### src/rtl/bus_pkg.sv
// Shared definitions for the bus device port: destination-ID type and width,
// counter saturation value, and a helper that extracts the destination ID
// from the top byte of a packet.
package bus_pkg;

    localparam int unsigned DEST_W    = 8;
    // Widest packet get_dest() accepts; narrower packets are zero-extended.
    localparam int unsigned PKT_W_MAX = 64;
    localparam logic [7:0]  CNT_MAX   = 8'hFF;

    typedef logic [DEST_W-1:0] dest_t;

    // Destination ID is the top DEST_W bits of a pkt_w-bit packet.
    function automatic dest_t get_dest(input logic [PKT_W_MAX-1:0] pkt,
                                       input int unsigned pkt_w);
        return dest_t'(pkt >> (pkt_w - DEST_W));
    endfunction

endpackage

### src/rtl/fifo_sync.sv
// Show-ahead synchronous FIFO.
// Ports:
//   clk, reset (async, active-low)
//   wr/din   : enqueue strobe and data
//   rd       : dequeue strobe (ignored while empty)
//   dout     : head entry, 0 while empty
//   empty    : count == 0
//   full     : count == depth
//   wr_drop  : write rejected this cycle (full and no effective read)
module fifo_sync #(
    parameter int unsigned width = 16,
    parameter int unsigned depth = 8
) (
    input  logic             clk,
    input  logic             reset,
    input  logic             wr,
    input  logic             rd,
    input  logic [width-1:0] din,
    output logic [width-1:0] dout,
    output logic             empty,
    output logic             full,
    output logic             wr_drop
);

    localparam int unsigned PtrW = $clog2(depth);
    localparam int unsigned CntW = PtrW + 1;

    logic [width-1:0] mem_q [depth];
    logic [PtrW-1:0]  wr_ptr_q, rd_ptr_q;
    logic [CntW-1:0]  count_q;
    logic             rd_en, wr_en;

    always_comb begin
        empty   = (count_q == '0);
        full    = (count_q == CntW'(depth));
        rd_en   = rd && !empty;
        // A read in the same cycle frees the slot a full queue needs.
        wr_en   = wr && (!full || rd_en);
        wr_drop = wr && !wr_en;
        dout    = empty ? '0 : mem_q[rd_ptr_q];
    end

    always_ff @(posedge clk or negedge reset) begin
        if (!reset) begin
            wr_ptr_q <= '0;
            rd_ptr_q <= '0;
            count_q  <= '0;
            for (int unsigned i = 0; i < depth; i++) begin
                mem_q[i] <= '0;
            end
        end else begin
            if (wr_en) begin
                mem_q[wr_ptr_q] <= din;
                wr_ptr_q        <= wr_ptr_q + 1'b1;
            end
            if (rd_en) begin
                rd_ptr_q <= rd_ptr_q + 1'b1;
            end
            case ({wr_en, rd_en})
                2'b10:   count_q <= count_q + 1'b1;
                2'b01:   count_q <= count_q - 1'b1;
                default: count_q <= count_q;
            endcase
        end
    end

endmodule

### src/rtl/bus_dev_port.sv
// Device-side endpoint of the bus arbiter. Holds a TX queue drained by the
// bus and an RX queue filled by the bus, an RX destination filter, and
// saturating drop/filter counters.
// Ports:
//   clk, reset (async, active-low)
//   tx_wr/tx_din/tx_full    : host side of TX queue
//   pndng/D_pop/pop         : bus side of TX queue
//   push/D_push             : bus delivery into RX (address filtered)
//   rx_rd/rx_dout/rx_pndng/rx_full : host side of RX queue
//   ovf_cnt                 : packets dropped on full TX or RX
//   flt_cnt                 : bus pushes rejected by the address filter
module bus_dev_port
    import bus_pkg::*;
#(
    parameter int unsigned pckg_sz   = 16,
    parameter int unsigned depth     = 8,
    parameter dest_t       id        = 8'h00,
    parameter dest_t       broadcast = 8'hFF
) (
    input  logic               clk,
    input  logic               reset,
    input  logic               tx_wr,
    input  logic [pckg_sz-1:0] tx_din,
    output logic               tx_full,
    output logic               pndng,
    output logic [pckg_sz-1:0] D_pop,
    input  logic               pop,
    input  logic               push,
    input  logic [pckg_sz-1:0] D_push,
    input  logic               rx_rd,
    output logic [pckg_sz-1:0] rx_dout,
    output logic               rx_pndng,
    output logic               rx_full,
    output logic [7:0]         ovf_cnt,
    output logic [7:0]         flt_cnt
);

    logic       tx_empty, rx_empty;
    logic       tx_drop, rx_drop;
    logic       accept, flt_inc;
    dest_t      dest;
    logic [8:0] ovf_sum;
    logic [7:0] ovf_q, ovf_d, flt_q, flt_d;

    fifo_sync #(
        .width (pckg_sz),
        .depth (depth)
    ) u_tx_fifo (
        .clk     (clk),
        .reset   (reset),
        .wr      (tx_wr),
        .rd      (pop),
        .din     (tx_din),
        .dout    (D_pop),
        .empty   (tx_empty),
        .full    (tx_full),
        .wr_drop (tx_drop)
    );

    fifo_sync #(
        .width (pckg_sz),
        .depth (depth)
    ) u_rx_fifo (
        .clk     (clk),
        .reset   (reset),
        .wr      (accept),
        .rd      (rx_rd),
        .din     (D_push),
        .dout    (rx_dout),
        .empty   (rx_empty),
        .full    (rx_full),
        .wr_drop (rx_drop)
    );

    always_comb begin
        dest    = get_dest(PKT_W_MAX'(D_push), pckg_sz);
        accept  = push && ((dest == id) || (dest == broadcast));
        flt_inc = push && !accept;

        // Both queues may drop in the same cycle, so the increment is 0..2.
        ovf_sum = {1'b0, ovf_q} + 9'(tx_drop) + 9'(rx_drop);
        ovf_d   = (ovf_sum > {1'b0, CNT_MAX}) ? CNT_MAX : ovf_sum[7:0];
        flt_d   = (flt_inc && (flt_q != CNT_MAX)) ? flt_q + 8'd1 : flt_q;
    end

    always_ff @(posedge clk or negedge reset) begin
        if (!reset) begin
            ovf_q <= '0;
            flt_q <= '0;
        end else begin
            ovf_q <= ovf_d;
            flt_q <= flt_d;
        end
    end

    assign pndng    = !tx_empty;
    assign rx_pndng = !rx_empty;
    assign ovf_cnt  = ovf_q;
    assign flt_cnt  = flt_q;

endmodule

### config.mk
export PLATFORM = ihp-sg13g2
export DESIGN_NAME = bus_dev_port
export DESIGN_NICKNAME = d
export VERILOG_FILES = /design/src/rtl/bus_pkg.sv /design/src/rtl/fifo_sync.sv /design/src/rtl/bus_dev_port.sv
export SDC_FILE = /design/constraint.sdc
export NUM_CORES = 1
export LEC_CHECK = 0
export ABC_AREA = 1
export BUFFER_PORTS_ARGS = -buffer_cell sg13g2_buf_2
export CAP_MARGIN = 30
export CORE_MARGIN = 20
export CORE_UTILIZATION = 64
export CTS_BUF_LIST = sg13g2_buf_16
export DETAILED_ROUTE_END_ITERATION = 6
export PLACE_DENSITY = 0.89
export REMOVE_ABC_BUFFERS = 1
export SLEW_MARGIN = 20
export SYNTH_ARGS = -nofsm -noshare
export SYNTH_HDL_FRONTEND = slang
export SYNTH_SLANG_ARGS = --single-unit
### constraint.sdc
create_clock -name clk -period 2.65 [get_ports clk]
set_input_delay 0 -clock clk [delete_from_list [all_inputs] [get_ports clk]]
set_output_delay 0 -clock clk [all_outputs]
set_load 0.02 [all_outputs]
==> impl_metrics.json, run 1 <==
{
  "grt_antenna_before_repair": 0,
  "initialDrtViolationCount": 917,
  "min_path_cells": 3,
  "detailed_place_hpwl_um": 34300,
  "rr_worst_depth": 12,
  "num_vias": 11900,
  "cts_tree": "built",
  "port_buffers": 89,
  "final_area_sq_um": 28400,
  "worstPathArrival_ps": 2330,
  "yosysSeqAreaShare_pct": 58.4,
  "rows": 51,
  "io_pins": 90,
  "setup_tns_ps": 0,
  "worst_ep_required_time_ps": 2780,
  "grt_pass1_wl_um": 78000,
  "chipHeight_um": 236,
  "fillerInstances": 1406,
  "grtUsageTotal_pct": 11.7,
  "cts_setup_buffers": 0,
  "syn_avg_cell_area_sq_um": 16.5,
  "cts_root_buf": "buf_16",
  "wl_um": 49700,
  "grt_max_degree": 9,
  "synth_top_area_cell": "dfrbpq_1",
  "h-tree-depth": 3,
  "period_share_pct": 83.2,
  "p_leak_nw": 824,
  "cts_num_sinks": 292,
  "ys_types": 29,
  "slew_headroom_pct": 77.5,
  "hold_path.startpoint": "tx_wr",
  "r2r-start": "u_rx_fifo.count_q[2]",
  "setup_viol": 0,
  "initial_utilization_pct": 65.1,
  "cts_buffers": 46,
  "via_per_inst": 6.93,
  "grtUsagemetal3_pct": 16.4,
  "drv_fanout": 0,
  "hp-class": "input port to flip-flop",
  "postRouteAntennaNets": 0,
  "min_to": "u_tx_fifo.wr_ptr_q[0]",
  "r2r_end": "u_rx_fifo.mem_q[16]",
  "clock.fmax_mhz": 454,
  "dieArea_sq_um": 55500,
  "worst_setup_hold_path_clk_slew_ps": 20,
  "place_congestion": 0.495,
  "grt_pass1_vias": 11500,
  "use_metal4_pct": 0.776,
  "end_kind": "flip-flop",
  "ys_seq_elements": 292,
  "grt_setup_unrepaired": "no",
  "drv_cap": 0,
  "period_minus_slack_ps": 2200,
  "n_tap_cell": 0,
  "antenna-diode-count": 0,
  "cp_max_fo": 8,
  "layout-drive-gt1-share_pct": 10.2,
  "nets": 1755,
  "synth_area_sq_um": 24500,
  "worstMarginPinSlew_ps": 564,
  "hold_viol_final": 0,
  "synth_top_area_share_pct": 58.4,
  "grtUsagemetal2_pct": 31.3,
  "core_sq_um": 37700,
  "grt-ovfl-total": 0,
  "clock_latency_ps": 260,
  "drt_first_pass_iters": 5,
  "wire_per_inst_um": 28.9,
  "outcome": "complete, no violations",
  "cp-start-kind": "input port",
  "power.density_nw_per_um2": 565,
  "worstSetupPathType": "input port to flip-flop",
  "yosys_warnings": 1,
  "synthFlopType": "dfrbpq_1",
  "area_growth_pct": 15.9,
  "skew_ps": 7.43,
  "cts_buffer_depth": 3,
  "ir_worst_vdd_mv": 13.8,
  "route.detailed.drc": 0,
  "top_usage_layer": "Metal2",
  "synth_area_leaders": "dfrbpq_1, o21ai_1, nand2_1",
  "dieWidth_um": 236,
  "r2r_setup_slack_ps": 700,
  "placed_cell_area_sq_um": 25800,
  "slew_violations": 0,
  "synthCells": 1488
}
[cells in the final DEF, fill, tap and decap left out, types with 3 or more instances in the layout]
cell type and count:
dlygate4sd3_1 24, dfrbpq_1 292, nor3_2 8, nor2_1 100, nand2b_1 70, nand2_1 181, a21oi_1 140, nor2b_1 7
and3_1 32, o21ai_1 215, buf_16 49, nand2_2 11, inv_4 4, nor2b_2 4, nor3_1 6, xnor2_1 23
buf_1 160, inv_1 129, a22oi_1 50, xor2_1 3, nand3_1 108, buf_2 93
[state kept, by name, summed over array words and instances, names as in the netlist]
name,flops
u_rx_fifo.mem_q,128
flt_cnt,8
u_tx_fifo.wr_ptr_q,3
u_tx_fifo.rd_ptr_q,3
u_rx_fifo.wr_ptr_q,3
u_tx_fifo.mem_q,128
u_rx_fifo.count_q,4
u_rx_fifo.rd_ptr_q,3
ovf_cnt,8
u_tx_fifo.count_q,4
[power breakdown]
group | total [mW] | internal (mW) | switching (mW)
clock network | 3.99 | 2.69 | 1.30
logic | 4.15 | 1.56 | 2.59
registers | 7.90 | 7.45 | 0.455
total | 16.0 | 11.7 | 4.35
[critical path, stage by stage]
cell,delay [ps]
dlygate4sd3_1,370
buf_2,150
inv_4,60
nand2_1,70
nor2_1,100
nand2_1,100
a21oi_1,120
nand2_2,100
nor2_1,150
inv_1,90
nor3_1,450
buf_2,250
buf_1,180
nor2_1,70
a21oi_1,80
[layer usage]
layer | wire length (um) | up-vias
Metal5 | 55 | -
Metal4 | 4340 | 10
Metal3 | 19600 | 724
Metal2 | 25700 | 5517
Metal1 | - | 5665
[per-stage QoR]
stage | cells | utilization, % | power, mW | hold slack, ps | setup WS [ps]
2_1_floorplan | 1391 | - | 10.3 | 97.0 | 691
3_3_place_gp | 1645 | 68.5 | 11.7 | 171 | 801
3_5_place_dp | 1645 | 68.5 | 11.9 | 173 | 694
4_1_cts | 1719 | 75.4 | 16.0 | 4.90 | 515
5_1_grt | 1719 | 75.4 | 16.7 | 16.6 | 281
6_report | 1719 | 75.4 | 16.0 | 27.8 | 446
[logic make-up after synthesis]
logic type,after synthesis,synth area share (%)
AND/OR/NAND/NOR,531,18.5
XOR/XNOR,26,1.54
AO/OA/AOI/OAI,407,15.5
flip-flops,292,58.4
buffers and inverters,232,6.17
[final cells by class]
cell class,count,area (sq um),area share (%)
Timing Repair Buffer,278,2410,8.49
Multi-Input combinational cell,964,8690,30.6
Clock buffer,49,2220,7.82
Inverter,135,767,2.70
Sequential cell,292,14300,50.4
Clock inverter,1,10.9,0.0383
[how the worst max path moves through the flow]
| stage | to | from | slack [ps] |
|---|---|---|---|
| after floorplan | u_rx_fifo.mem_q[24] | u_rx_fifo.count_q[2] | 690 |
| after global placement | u_rx_fifo.mem_q[22] | D_push[14] | 800 |
| after detailed placement | u_rx_fifo.mem_q[23] | D_push[14] | 690 |
| after CTS | u_rx_fifo.mem_q[16] | D_push[14] | 520 |
| after global routing | u_rx_fifo.mem_q[16] | D_push[14] | 280 |
| final | u_rx_fifo.mem_q[16] | D_push[14] | 450 |
[synth_stat cells (all sizes together), types with 2 or more instances]
| cell type | n |
|---|---|
| dfrbpq | 292 |
| o21ai | 215 |
| nand2 | 192 |
| a21oi | 141 |
| inv | 135 |
| nand3 | 108 |
| nor2 | 101 |
| buf | 97 |
| nand2b | 70 |
| a22oi | 50 |
| and3 | 32 |
| xnor2 | 23 |
| nor3 | 14 |
| nor2b | 11 |
| xor2 | 3 |
| nand4 | 2 |
[timing repair]
action	CTS	global route
hold buffers	24	0
hold endpoints to repair	31	0
gates resized for setup	0	0
Note: power is estimated with default switching activity, not from simulation.
==> run 2, diff against run 1 <==
CORE_UTILIZATION = 54   (was 64)
PLACE_DENSITY = 0.8   (was 0.89)
clock period = 1.9 ns   (was 2.65 ns; I/O delays follow)
==> run 2 against run 1 <==
Core utilization down 10 points. Clock power up 40%. Die area up 15%. Hold slack better by 20 ps. Critical endpoint is now u_rx_fifo.mem_q[38]. Routed wire length shrank 5.5%. Combinational power grew 38%. Largest power group unchanged. Clock skew down 1.0 ps. Final cell count rose by 2.0%. Sequential power up 39%.
==> impl_metrics.json, run 2 (same netlist as run 1, synthesis figures left out) <==
{
  "outcome": "complete, no violations",
  "layout_commonest_cell": "dfrbpq_1",
  "fillerInstances": 2024,
  "ir_worst_vdd_mv": 17.4,
  "dr.max_layer_used": "Metal5",
  "finalPower_mw": 22.3,
  "p_leak_nw": 1190,
  "hp-class": "input port to flip-flop",
  "drt_first_pass_iters": 4,
  "h-tree-depth": 3,
  "worstPathArrival_ps": 1920,
  "detailed_place_hpwl_um": 34700,
  "cts_buffers": 46,
  "dieWidth_um": 253,
  "wire_per_inst_um": 26.8,
  "slew_violations": 0,
  "chipHeight_um": 253,
  "worst_ep_required_time_ps": 2020,
  "grt_pass1_vias": 11200,
  "fin_util_pct": 65.2,
  "cts_root_buf": "buf_16",
  "initialDrtViolationCount": 603,
  "setup_viol": 0,
  "critPathSlowestCell": "dlygate4sd3_1",
  "layout-drive-gt1-share_pct": 11.3,
  "hold_viol_final": 0,
  "cts_tree": "built",
  "core_sq_um": 44200,
  "nets": 1790,
  "cp_num_buf_inv": 5,
  "worstMarginPinSlew_ps": 395,
  "period_share_pct": 94.4,
  "postRouteAntennaNets": 0,
  "clock.fmax_mhz": 558,
  "end_kind": "flip-flop",
  "grtUsageTotal_pct": 9.47,
  "route.detailed.drc": 0,
  "drv_cap": 0,
  "drv_fanout": 0,
  "clock_latency_ps": 260,
  "rows": 55,
  "grt_pass1_wl_um": 74300,
  "period_minus_slack_ps": 1790,
  "port_buffers": 89,
  "cp_common_cell": "nand2_1",
  "wl_um": 46900,
  "num_vias": 11300,
  "via_per_inst": 6.45,
  "worstSetupPathType": "input port to flip-flop",
  "io_pins": 90,
  "max_stage_delay_ps": 370,
  "final_cell_mix": "dfrbpq_1, o21ai_1, nand2_1, buf_1, a21oi_1",
  "power.density_nw_per_um2": 775,
  "cts_buffer_depth": 3,
  "slew_headroom_pct": 84.3,
  "skew_ps": 6.39,
  "wl_metal4_um": 1950,
  "grt-ovfl-total": 0,
  "n_tap_cell": 0,
  "cp_max_fo": 8,
  "worst_setup_hold_path_clk_slew_ps": 20,
  "area_growth_pct": 17.6,
  "path_cells": "dlygate4sd3_1, buf_2, inv_4, nand2_1, nor2_1, nand2_1, a21oi_1, nand2_2, nor2b_2, nand2_1, buf_2, buf_1, o21ai_1",
  "dieArea_sq_um": 64000,
  "place_congestion": 0.519,
  "cts_num_sinks": 292,
  "initial_utilization_pct": 55.4,
  "grt_max_degree": 9,
  "wl_metal3_um": 19600,
  "crit_family": "buffers and inverters",
  "antenna-diode-count": 0,
  "largestRegisters": "u_rx_fifo.mem_q x128, u_tx_fifo.mem_q x128",
  "grt_antenna_before_repair": 0,
  "cp-start-kind": "input port",
  "wirelength_metal2_um": 25400
}
run 2: path summary, 6_finish.rpt:
kind	from	end	slack [ps]	depth (start not counted)
hold / removal	rx_rd	u_rx_fifo.rd_ptr_q[0]	50	4
min in group asynchronous	reset	ovf_cnt[7]	310	2
max in group asynchronous	reset	u_tx_fifo.mem_q[77]	810	6
hold reg to reg	u_rx_fifo.mem_q[118]	u_rx_fifo.mem_q[118]	280	2
setup / recovery	D_push[14]	u_rx_fifo.mem_q[38]	110	13
setup reg to reg	u_tx_fifo.count_q[1]	u_tx_fifo.mem_q[80]	220	12
run 2: cell type report:
type	count	area [sq um]	area share, %
clock inverter	1	10.9	0.0378
inverter	135	767	2.66
multi-input combinational	964	8700	30.2
sequential	292	14300	49.6
clock buffer	49	2220	7.71
timing repair buffer	313	2820	9.79
run 2: routing by layer:
layer / GRT usage, % / vias to the layer above
Metal1: - / 5729
Metal2: 24.6 / 5261
Metal3: 14.0 / 321
Metal4: 0.473 / 2
Metal5: 0 / -
run 2: what timing repair did:
item                                    CTS  global route
endpoints found under the setup margin    0            48
hold endpoints to repair                 34             0
setup buffers                             0             5
hold buffers                             26             0
gates resized for setup                   0             7
run 2: tightest hold or removal path: cells and delay by family:
kind	cells	cell delay, ps
buffers and inverters	2	100
AND/OR/NAND/NOR	1	80
XOR/XNOR	1	80
run 2: metrics by stage:
step / setup WS (ps) / setup TNS, ps / std cells / hold slack (ps) / instance area (sq um)
2_1_floorplan: -59.4 / -475 / 1391 / 97.0 / 23800
5_1_grt: -10.1 / -18.4 / 1754 / 34.4 / 28800
6_report: 107 / 0 / 1754 / 48.0 / 28800
4_1_cts: 102 / 0 / 1749 / 19.2 / 28700
3_5_place_dp: 182 / 0 / 1673 / 176 / 26100
3_3_place_gp: 245 / 0 / 1673 / 171 / 26100
run 2: report_power, final:
group	switching (mW)	total [mW]	internal, mW
Combinational	3.50	5.74	2.25
Clock	1.83	5.58	3.75
Sequential	0.629	11.0	10.4
Total	5.95	22.3	16.4
==> run 3, diff against run 2 <==
CORE_ASPECT_RATIO = 1.2   (was default)
clock period = 1.6 ns   (was 1.9 ns; I/O delays follow)
==> run 3 against run 2 <==
Routed wire length up 1.4%. Power increased by 19%. Sequential share of layout area shrank 0.23 points. Largest power group unchanged. Sequential power rose by 19%.
==> impl_metrics.json, run 3 (same netlist as run 1, synthesis figures left out) <==
{
  "outcome": "complete, no violations",
  "setup_viol": 0,
  "internal-power_mw": 19.5,
  "cp_max_fo": 8,
  "cts_num_sinks": 292,
  "cp-start-kind": "flip-flop",
  "cts_buffers": 46,
  "worst_ep_required_time_ps": 1730,
  "clkPwrFrac_pct": 24.9,
  "ir_worst_vdd_mv": 35.8,
  "fin_util_pct": 64.8,
  "swShare_pct": 26.7,
  "hp-class": "input port to flip-flop",
  "cts_root_buf": "buf_16",
  "worstSetupPathType": "flip-flop to flip-flop",
  "worstPathArrival_ps": 1660,
  "slew_headroom_pct": 85.0,
  "rows": 61,
  "worst_setup_hold_path_clk_slew_ps": 20,
  "slew_violations": 0,
  "drv_fanout": 0,
  "clock_latency_ps": 260,
  "grt_antenna_before_repair": 0,
  "period_share_pct": 95.3,
  "end_kind": "flip-flop",
  "drt_first_pass_iters": 5,
  "wl_um": 47600,
  "wirelength_metal2_um": 26700,
  "crit_family": "simple AND/OR/NAND/NOR gates",
  "grt-ovfl-total": 0,
  "initialDrtViolationCount": 670,
  "port_buffers": 89,
  "cts_buffer_depth": 3,
  "area_growth_pct": 18.2,
  "grtUsageTotal_pct": 9.67,
  "drv_cap": 0,
  "grt_max_degree": 9,
  "rr_worst_depth": 12,
  "initial_utilization_pct": 54.8,
  "wl_metal3_um": 19000,
  "grt_pass1_wl_um": 74500,
  "combPwrFrac_pct": 26.0,
  "detailed_place_hpwl_um": 34600,
  "route.detailed.drc": 0,
  "postRouteAntennaNets": 0,
  "place_congestion": 0.493,
  "largestRegisters": "u_rx_fifo.mem_q x128, u_tx_fifo.mem_q x128",
  "power.density_nw_per_um2": 920,
  "antenna-diode-count": 0,
  "fin_ws_ps": 74.4,
  "dieArea_sq_um": 64100,
  "path_cells": "inv_8, nand3_1, nor3_2, inv_1, nand2_2, nor2_2, inv_1, nor3_1, buf_2, buf_2, nor2_1, a21oi_1",
  "io_pins": 90,
  "num_vias": 11400,
  "period_minus_slack_ps": 1530,
  "hold_viol_final": 0,
  "h-tree-depth": 3,
  "wl_metal4_um": 1940,
  "cts_tree": "built",
  "p_leak_nw": 1200,
  "seqPwrFrac_pct": 49.2,
  "chipHeight_um": 273,
  "skew_ps": 4.29,
  "path_depth": 12,
  "wire_per_inst_um": 27.0,
  "n_tap_cell": 0,
  "dieWidth_um": 234,
  "layout_commonest_cell": "dfrbpq_1",
  "layout-drive-gt1-share_pct": 12.7,
  "grt_pass1_vias": 11400,
  "clock.fmax_mhz": 655,
  "cp_num_buf_inv": 5,
  "pre_cts_ws_ps": -4.81,
  "layoutNonFillerInstCount": 1765,
  "via_per_inst": 6.47,
  "min_path_cells": 3,
  "nets": 1801,
  "core_sq_um": 44700,
  "post-place-cells": 1680,
  "max_stage_delay_ps": 240,
  "worstMarginPinSlew_ps": 376,
  "p_switching_mw": 7.12,
  "critPathSlowestCell": "dfrbpq_1",
  "final_cell_mix": "dfrbpq_1, o21ai_1, nand2_1, buf_1, a21oi_1"
}
-- run 3: cell count changes in the layout (fill, tap and decap cells not counted), moves of 3 or more --
cell,previous run,this run
dfrbpq_2,0,3
buf_2,107,123
buf_1,171,164
dfrbpq_1,292,289
-- run 3: worst register-to-register path, stage by stage (launching register included) --
cell and delay, ps:
dfrbpq_1 240, inv_8 40, nand3_1 60, nor3_2 40, inv_1 50, nand2_2 110
nor2_2 130, inv_1 90, nor3_1 190, buf_2 180, buf_2 150, nor2_1 50
a21oi_1 60
-- run 3: final cells by class --
class                      instances  area [sq um]
clock buffer                      49          2220
clock inverter                     1          10.9
fill                            2096         15700
inverter                         135           769
multi-input combinational        964          8710
sequential                       292         14300
timing repair buffer             324          2950
-- run 3: layer usage --
metal / vias to the layer above / global-route usage [%] / part of all wire (%)
Metal4: 4 / 0.270 / 4.1
Metal3: 326 / 13.5 / 40
Metal2: 5338 / 26.4 / 56
Metal1: 5753 / - / -
Metal5: - / 0 / 0.025
-- run 3: final timing paths --
path | slack [ps] | end | start
hold / removal | 50 | u_rx_fifo.mem_q[21] | D_push[5]
setup / recovery | 70 | u_rx_fifo.mem_q[17] | u_rx_fifo.count_q[2]
setup reg to reg | 70 | u_rx_fifo.mem_q[17] | u_rx_fifo.count_q[2]
hold reg to reg | 290 | u_tx_fifo.mem_q[46] | u_tx_fifo.mem_q[46]
max in group asynchronous | 930 | u_tx_fifo.rd_ptr_q[2] | reset
min in group asynchronous | 200 | u_rx_fifo.mem_q[43] | reset
-- run 3: power groups by stage --
stage          clock network [mW]  registers, mW  logic, mW
6_report                     6.62           13.1       6.92
5_1_grt                      6.90           13.2       7.66
4_1_cts                      6.65           13.1       6.88
3_5_place_dp                    0           13.1       6.75
3_3_place_gp                    0           13.1       6.55
2_1_floorplan                   0           13.2       3.89
-- run 3: through the flow --
step / total power [mW] / instance area, sq um / setup TNS, ps / hold slack [ps]
floorplan: 17.1 / 23800 / -18670 / 97.0
global placement: 19.6 / 26200 / 0 / 171
detailed placement: 19.9 / 26200 / -4.81 / 175
CTS: 26.6 / 28800 / 0 / 17.4
global route: 27.8 / 29000 / -105 / 37.1
finish: 26.6 / 29000 / 0 / 48.4
-- run 3: timing repair --
| action | CTS | global route |
|---|---|---|
| setup buffers | 0 | 12 |
| endpoints found under the hold margin | 33 | 0 |
| hold buffers | 25 | 0 |
| pin swaps | 0 | 4 |
| resized for setup | 3 | 16 |
| endpoints found under the setup margin | 10 | 157 |
